===== src/rtl/bnn_pin_driver_if.sv =====
// Host-side handshake bundle for bnn_pin_driver.
//   start_load              : request a parameter-chain load
//   s_valid/s_ready/s_data  : parameter byte stream, MSB first
//   load_done               : one-cycle pulse at the end of a load
//   infer_valid/ready/x     : inference request carrying two nibbles
//   result_valid/result     : captured BNN output and its qualifier
//   busy                    : driver is not idle
// master = host (controller firmware side), slave = bnn_pin_driver.
interface bnn_pin_driver_if;
    localparam int unsigned BYTE_W = 8;

    logic              start_load;
    logic              s_valid;
    logic              s_ready;
    logic [BYTE_W-1:0] s_data;
    logic              load_done;
    logic              infer_valid;
    logic              infer_ready;
    logic [BYTE_W-1:0] infer_x;
    logic              result_valid;
    logic [BYTE_W-1:0] result;
    logic              busy;

    modport master (
        output start_load, s_valid, s_data, infer_valid, infer_x,
        input  s_ready, load_done, infer_ready, result_valid, result, busy
    );

    modport slave (
        input  start_load, s_valid, s_data, infer_valid, infer_x,
        output s_ready, load_done, infer_ready, result_valid, result, busy
    );
endinterface


===== src/rtl/bnn_pin_driver.sv =====
// Host-side initiator for the BNN pin protocol. Serialises a byte stream into
// the setup/param chain and runs inferences by presenting two nibbles on
// bnn_x and capturing bnn_y. Generates the slow bnn_clk from clk.
//
// Ports:
//   clk, rst_n      : system clock, asynchronous active-low reset
//   host            : bnn_pin_driver_if.slave handshake bundle
//   bnn_clk         : generated user clock (DIV cycles low, DIV cycles high)
//   bnn_setup       : high while the parameter chain is being loaded
//   bnn_param       : chain data bit
//   bnn_bank_hi     : selects which nibble bnn_x carries
//   bnn_x[3:0]      : input nibble
//   bnn_y[7:0]      : BNN outputs
//   load_sum[7:0]   : XOR of bytes accepted in the last load
//                     (only with BNN_DRV_CHECKSUM_EN defined)
//
// Parameters: CHAIN_BITS (multiple of 8, >= 8), DIV (>= 1), SETTLE (>= 1).
// Pin data only moves while bnn_clk is low or on its falling cycle.
module bnn_pin_driver #(
    parameter int unsigned CHAIN_BITS = 256,
    parameter int unsigned DIV        = 2,
    parameter int unsigned SETTLE     = 4
) (
    input  logic             clk,
    input  logic             rst_n,
    bnn_pin_driver_if.slave  host,
    output logic             bnn_clk,
    output logic             bnn_setup,
    output logic             bnn_param,
    output logic             bnn_bank_hi,
    output logic [3:0]       bnn_x,
    input  logic [7:0]       bnn_y
`ifdef BNN_DRV_CHECKSUM_EN
    ,
    output logic [7:0]       load_sum
`endif
);

    localparam int unsigned BC_W = $clog2(CHAIN_BITS + 1);
    localparam int unsigned PH_W = (DIV > 1) ? $clog2(DIV) : 1;
    localparam int unsigned ST_W = (SETTLE > 1) ? $clog2(SETTLE) : 1;
    localparam int unsigned SR_W = 4;

    localparam logic [BC_W-1:0] LAST_BIT = BC_W'(CHAIN_BITS - 1);
    localparam logic [PH_W-1:0] PH_LAST  = PH_W'(DIV - 1);
    localparam logic [ST_W-1:0] ST_LAST  = ST_W'(SETTLE - 1);

    typedef enum logic [2:0] {
        IDLE     = 3'd0,
        LOAD     = 3'd1,
        INF_LO   = 3'd2,
        INF_HI   = 3'd3,
        SETTLE_W = 3'd4
    } state_t;

    state_t          state;
    logic            armed;          // low only during the first cycle out of reset
    logic [BC_W-1:0] bit_cnt;        // chain bits fully clocked in this load
    logic [PH_W-1:0] ph_cnt;         // position inside the current bnn_clk half-period
    logic [ST_W-1:0] st_cnt;
    logic [6:0]      shreg;          // bits still to send after bnn_param
    logic [SR_W-1:0] sr_cnt;         // bits held in the byte register, 0 = empty
    logic [3:0]      x_hi_q;
    logic [7:0]      result_q;
    logic            result_valid_q;
    logic            load_done_q;

    logic idle_c;
    logic take_load_c;
    logic take_infer_c;
    logic ph_end_c;
    logic byte_last_c;
    logic chain_last_c;
    logic boundary_c;
    logic s_ready_c;
    logic accept_c;

    // Handshake decode; start_load wins over infer_valid in the same cycle.
    always_comb begin
        idle_c       = (state == IDLE) && armed;
        take_load_c  = idle_c && host.start_load;
        take_infer_c = idle_c && !host.start_load && host.infer_valid;
        ph_end_c     = (ph_cnt == PH_LAST);
        byte_last_c  = (sr_cnt == SR_W'(1));
        chain_last_c = (bit_cnt == LAST_BIT);
        // Last high cycle of a byte that is not the end of the chain: a new
        // byte taken here starts its low phase on the very next cycle.
        boundary_c   = (state == LOAD) && bnn_clk && ph_end_c && byte_last_c && !chain_last_c;
        s_ready_c    = take_load_c || ((state == LOAD) && (sr_cnt == '0)) || boundary_c;
        accept_c     = host.s_valid && s_ready_c;
    end

    assign host.s_ready      = s_ready_c;
    assign host.infer_ready  = idle_c && !host.start_load;
    assign host.busy         = (state != IDLE);
    assign host.load_done    = load_done_q;
    assign host.result_valid = result_valid_q;
    assign host.result       = result_q;

    // Main sequencer: state, clock generation and pin drive.
    always_ff @(posedge clk or negedge rst_n) begin
        if (!rst_n) begin
            state          <= IDLE;
            armed          <= 1'b0;
            bit_cnt        <= '0;
            ph_cnt         <= '0;
            st_cnt         <= '0;
            shreg          <= '0;
            sr_cnt         <= '0;
            x_hi_q         <= '0;
            result_q       <= '0;
            result_valid_q <= 1'b0;
            load_done_q    <= 1'b0;
            bnn_clk        <= 1'b0;
            bnn_setup      <= 1'b0;
            bnn_param      <= 1'b0;
            bnn_bank_hi    <= 1'b0;
            bnn_x          <= '0;
        end else begin
            armed       <= 1'b1;
            load_done_q <= 1'b0;

            case (state)
                IDLE: begin
                    if (take_load_c) begin
                        state     <= LOAD;
                        bnn_setup <= 1'b1;
                        bnn_clk   <= 1'b0;
                        bit_cnt   <= '0;
                        ph_cnt    <= '0;
                        if (host.s_valid) begin
                            bnn_param <= host.s_data[7];
                            shreg     <= host.s_data[6:0];
                            sr_cnt    <= SR_W'(8);
                        end else begin
                            sr_cnt    <= '0;
                        end
                    end else if (take_infer_c) begin
                        state       <= INF_LO;
                        x_hi_q      <= host.infer_x[7:4];
                        bnn_bank_hi <= 1'b0;
                        bnn_x       <= host.infer_x[3:0];
                        bnn_clk     <= 1'b0;
                        ph_cnt      <= '0;
                    end
                end

                LOAD: begin
                    if (sr_cnt == '0) begin
                        // Starved: bnn_clk parked low until a byte arrives.
                        if (accept_c) begin
                            bnn_param <= host.s_data[7];
                            shreg     <= host.s_data[6:0];
                            sr_cnt    <= SR_W'(8);
                            ph_cnt    <= '0;
                        end
                    end else if (!ph_end_c) begin
                        ph_cnt <= ph_cnt + PH_W'(1);
                    end else begin
                        ph_cnt <= '0;
                        if (!bnn_clk) begin
                            bnn_clk <= 1'b1;
                        end else begin
                            bnn_clk <= 1'b0;
                            bit_cnt <= bit_cnt + BC_W'(1);
                            if (chain_last_c) begin
                                state       <= IDLE;
                                bnn_setup   <= 1'b0;
                                bnn_param   <= 1'b0;
                                sr_cnt      <= '0;
                                load_done_q <= 1'b1;
                            end else if (!byte_last_c) begin
                                bnn_param <= shreg[6];
                                shreg     <= {shreg[5:0], 1'b0};
                                sr_cnt    <= sr_cnt - SR_W'(1);
                            end else if (accept_c) begin
                                bnn_param <= host.s_data[7];
                                shreg     <= host.s_data[6:0];
                                sr_cnt    <= SR_W'(8);
                            end else begin
                                sr_cnt    <= '0;
                            end
                        end
                    end
                end

                INF_LO, INF_HI: begin
                    if (!ph_end_c) begin
                        ph_cnt <= ph_cnt + PH_W'(1);
                    end else begin
                        ph_cnt <= '0;
                        if (!bnn_clk) begin
                            bnn_clk <= 1'b1;
                        end else begin
                            bnn_clk <= 1'b0;
                            if (state == INF_LO) begin
                                state       <= INF_HI;
                                bnn_bank_hi <= 1'b1;
                                bnn_x       <= x_hi_q;
                            end else begin
                                state  <= SETTLE_W;
                                st_cnt <= '0;
                            end
                        end
                    end
                end

                SETTLE_W: begin
                    // Capture after SETTLE cycles, hold one cycle for the pulse.
                    if (result_valid_q) begin
                        result_valid_q <= 1'b0;
                        state          <= IDLE;
                        bnn_bank_hi    <= 1'b0;
                        bnn_x          <= '0;
                    end else if (st_cnt == ST_LAST) begin
                        result_q       <= bnn_y;
                        result_valid_q <= 1'b1;
                    end else begin
                        st_cnt <= st_cnt + ST_W'(1);
                    end
                end

                default: begin
                    state <= IDLE;
                end
            endcase
        end
    end

`ifdef BNN_DRV_CHECKSUM_EN
    // Running XOR of accepted bytes, restarted on every load request.
    always_ff @(posedge clk or negedge rst_n) begin
        if (!rst_n) begin
            load_sum <= '0;
        end else if (take_load_c) begin
            load_sum <= host.s_valid ? host.s_data : 8'h00;
        end else if (accept_c) begin
            load_sum <= load_sum ^ host.s_data;
        end
    end
`endif

endmodule


===== src/flat_wrapper.sv =====
// flat-port wrapper written by rule: the top's interface ports become plain ports
module bnn_pin_driver_flat 
#(
    parameter int unsigned CHAIN_BITS = 256,
    parameter int unsigned DIV        = 2,
    parameter int unsigned SETTLE     = 4
)
  (clk, rst_n, bnn_clk, bnn_setup, bnn_param, bnn_bank_hi, bnn_x, bnn_y, host_start_load, host_s_valid, host_s_data, host_infer_valid, host_infer_x, host_s_ready, host_load_done, host_infer_ready, host_result_valid, host_result, host_busy);
  bnn_pin_driver_if host_i ();
  input  logic clk;
  input  logic rst_n;
  output logic bnn_clk;
  output logic bnn_setup;
  output logic bnn_param;
  output logic bnn_bank_hi;
  output logic [3:0] bnn_x;
  input  logic [7:0] bnn_y;
  input wire logic [$bits(host_i.start_load)-1:0] host_start_load;
  input wire logic [$bits(host_i.s_valid)-1:0] host_s_valid;
  input wire logic [$bits(host_i.s_data)-1:0] host_s_data;
  input wire logic [$bits(host_i.infer_valid)-1:0] host_infer_valid;
  input wire logic [$bits(host_i.infer_x)-1:0] host_infer_x;
  output wire logic [$bits(host_i.s_ready)-1:0] host_s_ready;
  output wire logic [$bits(host_i.load_done)-1:0] host_load_done;
  output wire logic [$bits(host_i.infer_ready)-1:0] host_infer_ready;
  output wire logic [$bits(host_i.result_valid)-1:0] host_result_valid;
  output wire logic [$bits(host_i.result)-1:0] host_result;
  output wire logic [$bits(host_i.busy)-1:0] host_busy;
  assign host_i.start_load = host_start_load;
  assign host_i.s_valid = host_s_valid;
  assign host_i.s_data = host_s_data;
  assign host_i.infer_valid = host_infer_valid;
  assign host_i.infer_x = host_infer_x;
  assign host_s_ready = host_i.s_ready;
  assign host_load_done = host_i.load_done;
  assign host_infer_ready = host_i.infer_ready;
  assign host_result_valid = host_i.result_valid;
  assign host_result = host_i.result;
  assign host_busy = host_i.busy;
  bnn_pin_driver #(.CHAIN_BITS(CHAIN_BITS), .DIV(DIV), .SETTLE(SETTLE)) u_core (.clk(clk), .rst_n(rst_n), .host(host_i), .bnn_clk(bnn_clk), .bnn_setup(bnn_setup), .bnn_param(bnn_param), .bnn_bank_hi(bnn_bank_hi), .bnn_x(bnn_x), .bnn_y(bnn_y));
endmodule

===== config.mk =====
export PLATFORM = asap7
export DESIGN_NAME = bnn_pin_driver_flat
export DESIGN_NICKNAME = d
export VERILOG_FILES = /design/src/rtl/bnn_pin_driver_if.sv /design/src/rtl/bnn_pin_driver.sv /design/src/flat_wrapper.sv
export SDC_FILE = /design/constraint.sdc
export NUM_CORES = 1
export LEC_CHECK = 0
export BUFFER_PORTS_ARGS = -buffer_cell BUFx4_ASAP7_75t_R
export CAP_MARGIN = 20
export CORE_MARGIN = 1
export CORE_UTILIZATION = 62
export CORNER = BC
export DETAILED_ROUTE_END_ITERATION = 16
export PLACE_DENSITY = 0.87
export SLEW_MARGIN = 20
export SYNTH_ARGS = -nofsm -noshare
export SYNTH_HDL_FRONTEND = slang
export SYNTH_SLANG_ARGS = --single-unit

===== constraint.sdc =====
# times in ps, capacitances in fF
create_clock -name clk -period 445 [get_ports clk]
set_clock_uncertainty 15 [all_clocks]
set_input_delay 133.5 -clock clk [delete_from_list [all_inputs] [get_ports clk]]
set_output_delay 133.5 -clock clk [all_outputs]
set_load 10 [all_outputs]

== After elaboration in Yosys (flattened, before gate mapping) ==
Index checks and enable logic that the tools add are counted.

* Eq/ne operators: 27
* Muxes and demuxes: 86
* Add/sub/neg operators: 4
* Reduce and logical (&&, ||, !) cells: 34
* Bitwise logic cells: 2

{| class="wikitable"
|+ Operators by type and width
! kind !! count
|-
| 4-bit 2-to-1 mux || 15
|-
| 7-bit 2-to-1 mux || 8
|-
| 9-bit 2-to-1 mux || 4
|-
| 1-bit 2-to-1 mux || 33
|-
| 3-bit 2-to-1 mux || 10
|-
| 2-bit by 1-bit != test with 1-bit output, second input constant || 9
|-
| 9-bit case mux with 2 select lines || 1
|-
| 6-bit AND reduction || 3
|-
| 5-bit AND reduction || 3
|-
| 7-bit case mux with 2 select lines || 1
|-
| 2-bit != test, second input constant || 6
|-
| 3-bit case mux with 4 select lines || 1
|-
| 4-bit case mux with 3 select lines || 1
|-
| 3-bit AND reduction || 4
|-
| 1-bit logical AND || 10
|-
| 2-bit 2-to-1 mux || 5
|-
| 9-bit by 1-bit adder with 9-bit output, second input constant || 1
|-
| 9-bit by 8-bit equality test with 1-bit output, second input constant || 1
|-
| 3-bit by 2-bit != test with 1-bit output, second input constant || 3
|-
| 1-bit case mux with 3 select lines || 3
|-
| 3-bit nonzero test || 3
|-
| 4-bit case mux with 2 select lines || 1
|-
| 8-bit AND reduction || 1
|-
| 7-bit AND reduction || 1
|-
| other kinds (19) || 25
|}

* Flip-flop bits (word level): 49
* Input port bits: 29
* Output and inout bits: 21
* Word-level logic and storage cells: 169

== Depth between registers and ports, before layout ==
Gate-level depths: netlist of run 1.

* Word-level depth: 14
* Gate-level depth with buffers: 8
* Depth with buffers taken out: 6

== Least setup slack after synthesis of run 1 ==
Ideal clock, no wire load.

* Path kind: input port to output port
* From: input port host_start_load
* To: output port host_s_ready
* Buffers on the path: 0
* Stages: 4
* Setup slack: 59.5 ps
* Data arrival time: 237.0 ps
* Required time: 296.5 ps
* Cell sequence: INVx1 -> NOR3x1 -> OA222x2 -> AO21x1

* Word-level cells in the longest chain between the ends: 3

{| class="wikitable"
|+ Ends and longest elaborated chain
! what !! RTL line !! source
|-
| start: declaration || flat_wrapper.sv:18 || <nowiki>input wire logic [$bits(host_i.start_load)-1:0] host_start_load;</nowiki>
|-
| 1-bit logical AND || bnn_pin_driver.sv:81 || <nowiki>take_load_c = idle_c && host.start_load;</nowiki>
|-
| 1-bit logical OR (2 in a row) || bnn_pin_driver.sv:89 || <nowiki>s_ready_c = take_load_c || ((state == LOAD) && (sr_cnt == '0)) || boundary_c;</nowiki>
|-
| end: declaration || flat_wrapper.sv:23 || <nowiki>output wire logic [$bits(host_i.s_ready)-1:0] host_s_ready;</nowiki>
|}

Every way passes these cells.

== Worst setup path after layout of run 1 ==
* From: register u_core.state[0]
* To: output port host_s_ready

* Word-level cells in the longest chain between the ends: 6
* Elaborated cells between the ends (all ways): 11
* Those cells by class: 1 x eq/ne; 10 x reduce/logical

{| class="wikitable"
|+ Ends and longest elaborated chain
! what !! RTL line !! source
|-
| start: declaration || bnn_pin_driver.sv:56 || <nowiki>state_t state;</nowiki>
|-
| start signal: assignment || bnn_pin_driver.sv:103 || <nowiki>state <= IDLE;</nowiki>
|-
| start signal: assignment || bnn_pin_driver.sv:126 || <nowiki>state <= LOAD;</nowiki>
|-
| start signal: assignment || bnn_pin_driver.sv:139 || <nowiki>state <= INF_LO;</nowiki>
|-
| 3-bit by 1-bit equality test with 1-bit output || bnn_pin_driver.sv:88, bnn_pin_driver.sv:89 ||
|-
| 1-bit logical AND (4 in a row) || bnn_pin_driver.sv:88 || <nowiki>boundary_c = (state == LOAD) && bnn_clk && ph_end_c && byte_last_c && !chain_last_c;</nowiki>
|-
| 1-bit logical OR (*) || bnn_pin_driver.sv:89 ||
|}

Every way passes the cells marked *; elsewhere a longest branch is shown, timed or not.

==> run metrics, run 1 <==
first-pass GRT wire length around 1200 um; dpl hpwl 531.3 um; Leak 27.55 nW; Max Cap Viol 0; TritonCTS Sinks 49; worst-path fanout max 13; Area Overhead vs Synth 22.06%; final net count around 410; Worst EP required slightly below 300 ps; crit path kind reg -> out; M3 WL 351 um; post-route minimum period 412.9 ps; global placer's final weighted congestion 0.5438; H-tree levels 2; residual DRC count 0; most crowded layer after global routing M2; Pint 161.3 uW; width of the die 10.04 um; M4 wire length 75 um; startpoint types register; Overall Global Routing Usage 0.08902; vias per cell 6.513; CP max stage cell DFFASRHQNx1; Initial Utilization 0.6412; Slew Limit Fails 0; final WL between 600 and 700 um; Post-synth top cells 49 x DFFASRHQNx1, 37 x INVx1, 27 x NAND2x1; sequential fraction of design power 0.462; synth unique cells 34; Sw Pwr a little over 60 uW; final worst-path cycle share 0.9278; remaining antenna violation count after routing 0; most frequent cell after synthesis DFFASRHQNx1; DR pass1 iterations 4; Ys Warns 1; Worst EP arrival 264 ps; setup TNS 0 ps; top_reg_cell synth DFFASRHQNx1; Synth Register Bits 49; WP buf/inv 1; Crit path max-delay family flip-flops; ANT cells 0; PD cells 4540 mW/mm^2; Synth area leaders DFFASRHQNx1 46%, NAND2x1 5.9%, AO21x1 5.5%; Routed WL per cell about 1.6 um; M2 WL 236 um; io pins 50; Post-synth ARST share 1.000; Core ar. about 63 sq um; crit end category primary output; die height approximately 10 um; VDD IR max roughly 2.1 mV; RSZ-0062 raised after global routing no; post-CTS sizing 0; Mapped Area approximately 40 sq um; DR iter-0 viols 57; Synth area leader DFFASRHQNx1; Comb power frac 0.082; # port buffers 49; Final WS setup between 30 and 40 ps; hold_buf cts 0; final hold viol count 0; largest net degree at the start of global routing 50; Clock Latency Late Sink 41 ps; M4 Use GR 0.03143; DIE AREA 100.9 sq um; share of layout cells above drive strength 1 0.2997; post-synth top area share 0.4629; CTS tree built; clock-pin slew of the registers on the worst-case setup and hold paths 29 ps; mean post-synth cell area between 0.1 and 0.15 sq um; M3 Usage GRT 0.1851; via count 2833; class of the worst hold path reg -> reg; # Post-CTS Setup Buffers 0; Seq/Total Area, Yosys 0.4629; Setup violations, final 0; dpl ws 44.17 ps; worst path cell trace NAND3x2 > NOR3x1 > OA222x2 > AO21x1 > BUFx4; outcome complete, no violations; CTS Buf Count 5; gr ovfl total 0; Net Sw Frac 0.2744; Clock power frac 0.456; GRT M2 Usage 0.1865; Clock Path Buffers 2; fmax ~2400 MHz; CP peak stage delay 82 ps; Synth Instances 281; vias in the first global route ~2700; worst-margin pin slew 108.2 ps; Rows 29; Slew headroom 0.6619; root buf cell BUFx2
kinds of logic after synthesis:
kind of cell    synth area share
buf+inv                  0.06795
flops                     0.4629
xor+xnor                0.007994
compound gates            0.2166
other cells             0.001090
simple gates              0.2435
path summary, 6_finish.rpt:
path,startpoint,end,slack (ps),depth (start not counted)
min in group asynchronous,rst_n,u_core.bit_cnt[4]$_DFFE_PN0P_,84,1
max in group asynchronous,rst_n,u_core.ph_cnt$_DFFE_PN0P_,299,1
setup / recovery,u_core.state[0]$_DFFE_PN0P_,host_s_ready,32,5
hold / removal,u_core.bnn_bank_hi$_DFFE_PN0P_,u_core.bnn_bank_hi$_DFFE_PN0P_,24,1
setup reg to reg,u_core.state[0]$_DFFE_PN0P_,u_core.host.result[4]$_DFFE_PN0P_,158,5
hold reg to reg,u_core.bnn_bank_hi$_DFFE_PN0P_,u_core.bnn_bank_hi$_DFFE_PN0P_,24,1
cells in the final DEF, fill, tap and decap left out, types with 2 or more instances in the layout:
| cell | netlist | layout |
|---|---|---|
| DFFASRHQNx1 | 49 | 49 |
| AO222x2 | 4 | 4 |
| OAI22x1 | 2 | 2 |
| AO221x1 | 7 | 7 |
| BUFx4 | 0 | 49 |
| OA21x2 | 18 | 18 |
| OR4x1 | 7 | 7 |
| TIEHIx1 | 1 | 50 |
| AND2x2 | 12 | 12 |
| AND4x2 | 2 | 2 |
| AO32x1 | 2 | 2 |
| BUFx3 | 1 | 2 |
| OAI21x1 | 4 | 4 |
| AND3x1 | 14 | 14 |
| NOR3x1 | 2 | 2 |
| BUFx8 | 0 | 2 |
| INVx1 | 37 | 37 |
| NOR2x1 | 18 | 18 |
| AO21x1 | 25 | 25 |
| OR3x2 | 2 | 2 |
| OR2x2 | 4 | 4 |
| AND4x1 | 3 | 3 |
| BUFx2 | 8 | 5 |
| AOI21x1 | 6 | 6 |
| AO211x2 | 2 | 2 |
| NAND2x1 | 27 | 27 |
| OR3x1 | 10 | 10 |
| OA211x2 | 4 | 4 |
state kept, by name, summed over array words and instances, names as in the netlist, 2 cells and up:
name	cells
u_core.bit_cnt	9
u_core.bnn_x	4
u_core.host.result	8
u_core.shreg	7
u_core.sr_cnt	4
u_core.st_cnt	2
u_core.state	3
u_core.x_hi_q	4
stage by stage:
step	utilization	instances	area [sq um]	power (mW)	hold slack [ps]
after global placement	0.7675	427	48.03	0.1243	23.89
after floorplan	-	330	42.27	0.1113	22.52
after global routing	0.7826	435	48.97	0.2281	25.79
after CTS	0.7826	435	48.97	0.2233	24.39
final	0.7826	435	48.97	0.2223	24.29
after detailed placement	0.7675	427	48.03	0.1244	24.46
worst reg2reg max path: cells and delay by family (launching register included):
family | cells | stage delay, ps
AND/OR/NAND/NOR | 4 | 159
AO/OA/AOI/OAI | 1 | 19
flip-flops | 1 | 83
per-layer routing:
layer | vias up | share of wire
M5 | 0 | 0.046
M7 | - | 0
M1 | 1105 | -
M3 | 170 | 0.50
M6 | 0 | 0
M4 | 43 | 0.11
M2 | 1515 | 0.34
power groups by stage:
stage	sequential, mW	clock [mW]	combinational (mW)
6_report	0.103	0.101	0.0183
4_1_cts	0.103	0.102	0.0182
3_3_place_gp	0.106	0	0.0181
3_5_place_dp	0.106	0	0.0182
2_1_floorplan	0.106	0	0.00513
5_1_grt	0.103	0.106	0.0193
layout make-up:
| type | count | area (sq um) |
|---|---|---|
| tap | 58 | 1.691 |
| sequential | 49 | 18.57 |
| timing repair buffer | 51 | 5.176 |
| tie | 50 | 2.187 |
| fill | 325 | 13.60 |
| multi-input combinational | 182 | 18.78 |
| clock buffer | 8 | 0.9477 |
| inverter | 37 | 1.618 |
Note: power is estimated with default switching activity, not from simulation.
==> run 2, diff against run 1 <==
--- a/config.mk
+++ b/config.mk
@@ -8,10 +8,10 @@
 export BUFFER_PORTS_ARGS = -buffer_cell BUFx4_ASAP7_75t_R
 export CAP_MARGIN = 20
 export CORE_MARGIN = 1
-export CORE_UTILIZATION = 62
+export CORE_UTILIZATION = 57
 export CORNER = BC
 export DETAILED_ROUTE_END_ITERATION = 16
-export PLACE_DENSITY = 0.87
+export PLACE_DENSITY = 0.81
 export SLEW_MARGIN = 20
 export SYNTH_ARGS = -nofsm -noshare
 export SYNTH_HDL_FRONTEND = slang
==> constraint.sdc (replaced) <==
# times in ps, capacitances in fF
create_clock -name clk -period 390 [get_ports clk]
set_clock_uncertainty 15 [all_clocks]
set_input_delay 117 -clock clk [delete_from_list [all_inputs] [get_ports clk]]
set_output_delay 117 -clock clk [all_outputs]
set_load 10 [all_outputs]
==> run 2 against run 1 <==
Against the previous run:
- sequential power grew 14%
- highest routed layer unchanged
- clock power shrank 9.8%
- core utilization shrank 5.5 points
- critical endpoint unchanged
- count of clock-buffer cells in the layout shrank 1
- first-iteration DRC count grew 37%
- design area grew 0.12%
- total power grew 3.1%
- non-clock buffer count grew 3
- register-to-register slack lost 46 ps
- die area grew 7.0%
- setup slack lost 22 ps
==> run metrics, run 2 (synthesis gave the netlist of run 1 again) <==
CTS Buf Count 5 (unchanged); most frequent cells in the layout 50 x TIEHIx1, 49 x BUFx4, 49 x DFFASRHQNx1; Rows 30 (+3.4%); DR iter-0 viols 78 (+37%); Overall Global Routing Usage 0.07918 (-0.009845); Clock Path Buffers 2 (unchanged); class of the worst hold path reg -> reg; M3 Usage GRT 0.1545 (-0.03056); fmax 2633 MHz; first-pass GRT wire length 1148 um (-1.1%); most crowded layer after global routing M2; # port buffers 49 (unchanged); DR pass1 iterations 4 (unchanged); H-tree levels 2 (unchanged); CP max stage cell DFFASRHQNx1; final hold viol count 0 (unchanged); Clock Latency Late Sink 41 ps (about the same); remaining antenna violation count after routing 0 (unchanged); post-layout power 229.2 uW (+3.1%); global placer's final weighted congestion 0.5308 (-2.4%); post-route minimum period between 300 and 400 ps; commonest non-fill, non-tap cell in the layout TIEHIx1; outcome complete, no violations; final WL 694 um (-0.29%); final worst-path cycle share 0.9737; VDD IR max 1.747 mV (-17%); Core ar. 67.36 sq um (+7.6%); register area 18.57 sq um (unchanged); Slew headroom 0.6630 (+0.001139); Leak 27.68 nW (+0.47%); root buf cell BUFx2; final net count 408 (+0.74%); Max Cap Viol 0 (unchanged); worst-margin pin slew 107.8 ps (-0.3646 ps); share of layout cells above drive strength 1 0.3053 (+0.005528); number of flip-flops in the largest register 9 (unchanged); vias per cell 6.600 (+1.3%); via count 2904 (+2.5%); startpoint types register; Fillers 353 (+8.6%); ANT cells 0 (unchanged); area of the multi-input gates 18.78 sq um (unchanged); DIE AREA 108.0 sq um (+7.0%); CP peak stage delay 61 ps (-21 ps); PD cells 4675 mW/mm^2 (+3.0%); io pins 50 (unchanged); Worst EP arrival 248 ps (-17 ps); RSZ-0062 raised after global routing no; Slew Limit Fails 0 (unchanged); vias in the first global route 2604 (-4.2%); gr ovfl total 0 (unchanged); worst-path fanout max 6 (-7); setup TNS 0 ps (unchanged); width of the die 10.39 um (+3.4%); die height 10.39 um (+3.4%); GRT M2 Usage 0.1816 (-0.004913); Routed WL per cell 1.577 um (-1.4%); Initial Utilization 0.5957 (-0.04553); M4 Use GR 0.02417 (-0.007256); Worst EP required 258 ps (-38 ps); Setup violations, final 0 (unchanged); TritonCTS Sinks 49 (unchanged); crit end category primary output; crit path kind reg -> out; largest net degree at the start of global routing 50 (unchanged); Area Overhead vs Synth 22.20%; residual DRC count 0 (unchanged); Top reg by flops u_core.bit_cnt; dpl hpwl 519.4 um (-2.2%); worst path cell trace OR4x1 > OR3x2 > OA211x2 > AO21x1 > BUFx4; CTS tree built; clock-pin slew of the registers on the worst-case setup and hold paths 31 ps (about the same)
## run 2: cell types whose count changed in the layout (fill, tap and decap cells not counted), sizes merged
cell	change
BUF	+2
INV	+1
## run 2: timing repair
item	in CTS	in global routing
hold buffers	0	0
endpoints found under the setup margin	0	1
resized for setup	0	0
setup buffers	0	2
## run 2: worst max-delay path, delay by kind of cell (launching register included)
kind | cells | cell delay [ps]
AOI/OAI and AO/OA | 2 | 45
and+or+nand+nor | 2 | 73
DFF | 1 | 61
buffers and inverters | 1 | 25
## run 2: report_power, final
part           switching, mW  internal (mW)  leakage, nW
Combinational         0.0117        0.00919         22.0
Sequential          0.000320          0.117         5.25
Clock                 0.0573         0.0337        0.462
Total                 0.0693          0.160         27.7
## run 2: per-stage QoR
step / hold slack (ps) / std cells / worst slack (ps) / utilization / instance area (sq um)
after CTS: 24.01 / 438 / 3.798 / 0.7253 / 48.86
after floorplan: 22.52 / 330 / 37.54 / - / 42.27
after detailed placement: 24.02 / 430 / 22.02 / 0.7152 / 48.17
final: 24.23 / 440 / 10.24 / 0.7279 / 49.03
after global placement: 24.00 / 430 / 23.13 / 0.7152 / 48.17
after global routing: 25.53 / 440 / 1.460 / 0.7279 / 49.03
## run 2: area by class of cell
type	count	area share
timing repair buffer	54	0.1109
clock buffer	7	0.01249
clock inverter	1	0.001487
sequential	49	0.3788
inverter	37	0.03301
tie	50	0.04460
tap	60	0.03568
multi-input combinational	182	0.3830
## run 2: per-layer routing
metal | vias to the layer above | wire length (um)
M1 | 1112 | -
M2 | 1576 | 243
M3 | 184 | 347
M4 | 32 | 72
M5 | 0 | 31
M6 | 0 | 0
M7 | - | 0
## run 2: worst paths after layout
| path | startpoint | to | slack (ps) | depth (start not counted) |
|---|---|---|---|---|
| setup reg to reg | u_core.state[0]$_DFFE_PN0P_ | u_core.host.result[2]$_DFFE_PN0P_ | 111 | 6 |
| hold reg to reg | u_core.bnn_bank_hi$_DFFE_PN0P_ | u_core.bnn_bank_hi$_DFFE_PN0P_ | 24 | 1 |
| setup / recovery | u_core.bit_cnt[0]$_DFFE_PN0P_ | host_s_ready | 10 | 5 |
| max in group asynchronous | rst_n | u_core.bnn_clk$_DFFE_PN0P_ | 264 | 1 |
| min in group asynchronous | rst_n | u_core.bit_cnt[4]$_DFFE_PN0P_ | 69 | 1 |
| hold / removal | u_core.bnn_bank_hi$_DFFE_PN0P_ | u_core.bnn_bank_hi$_DFFE_PN0P_ | 24 | 1 |
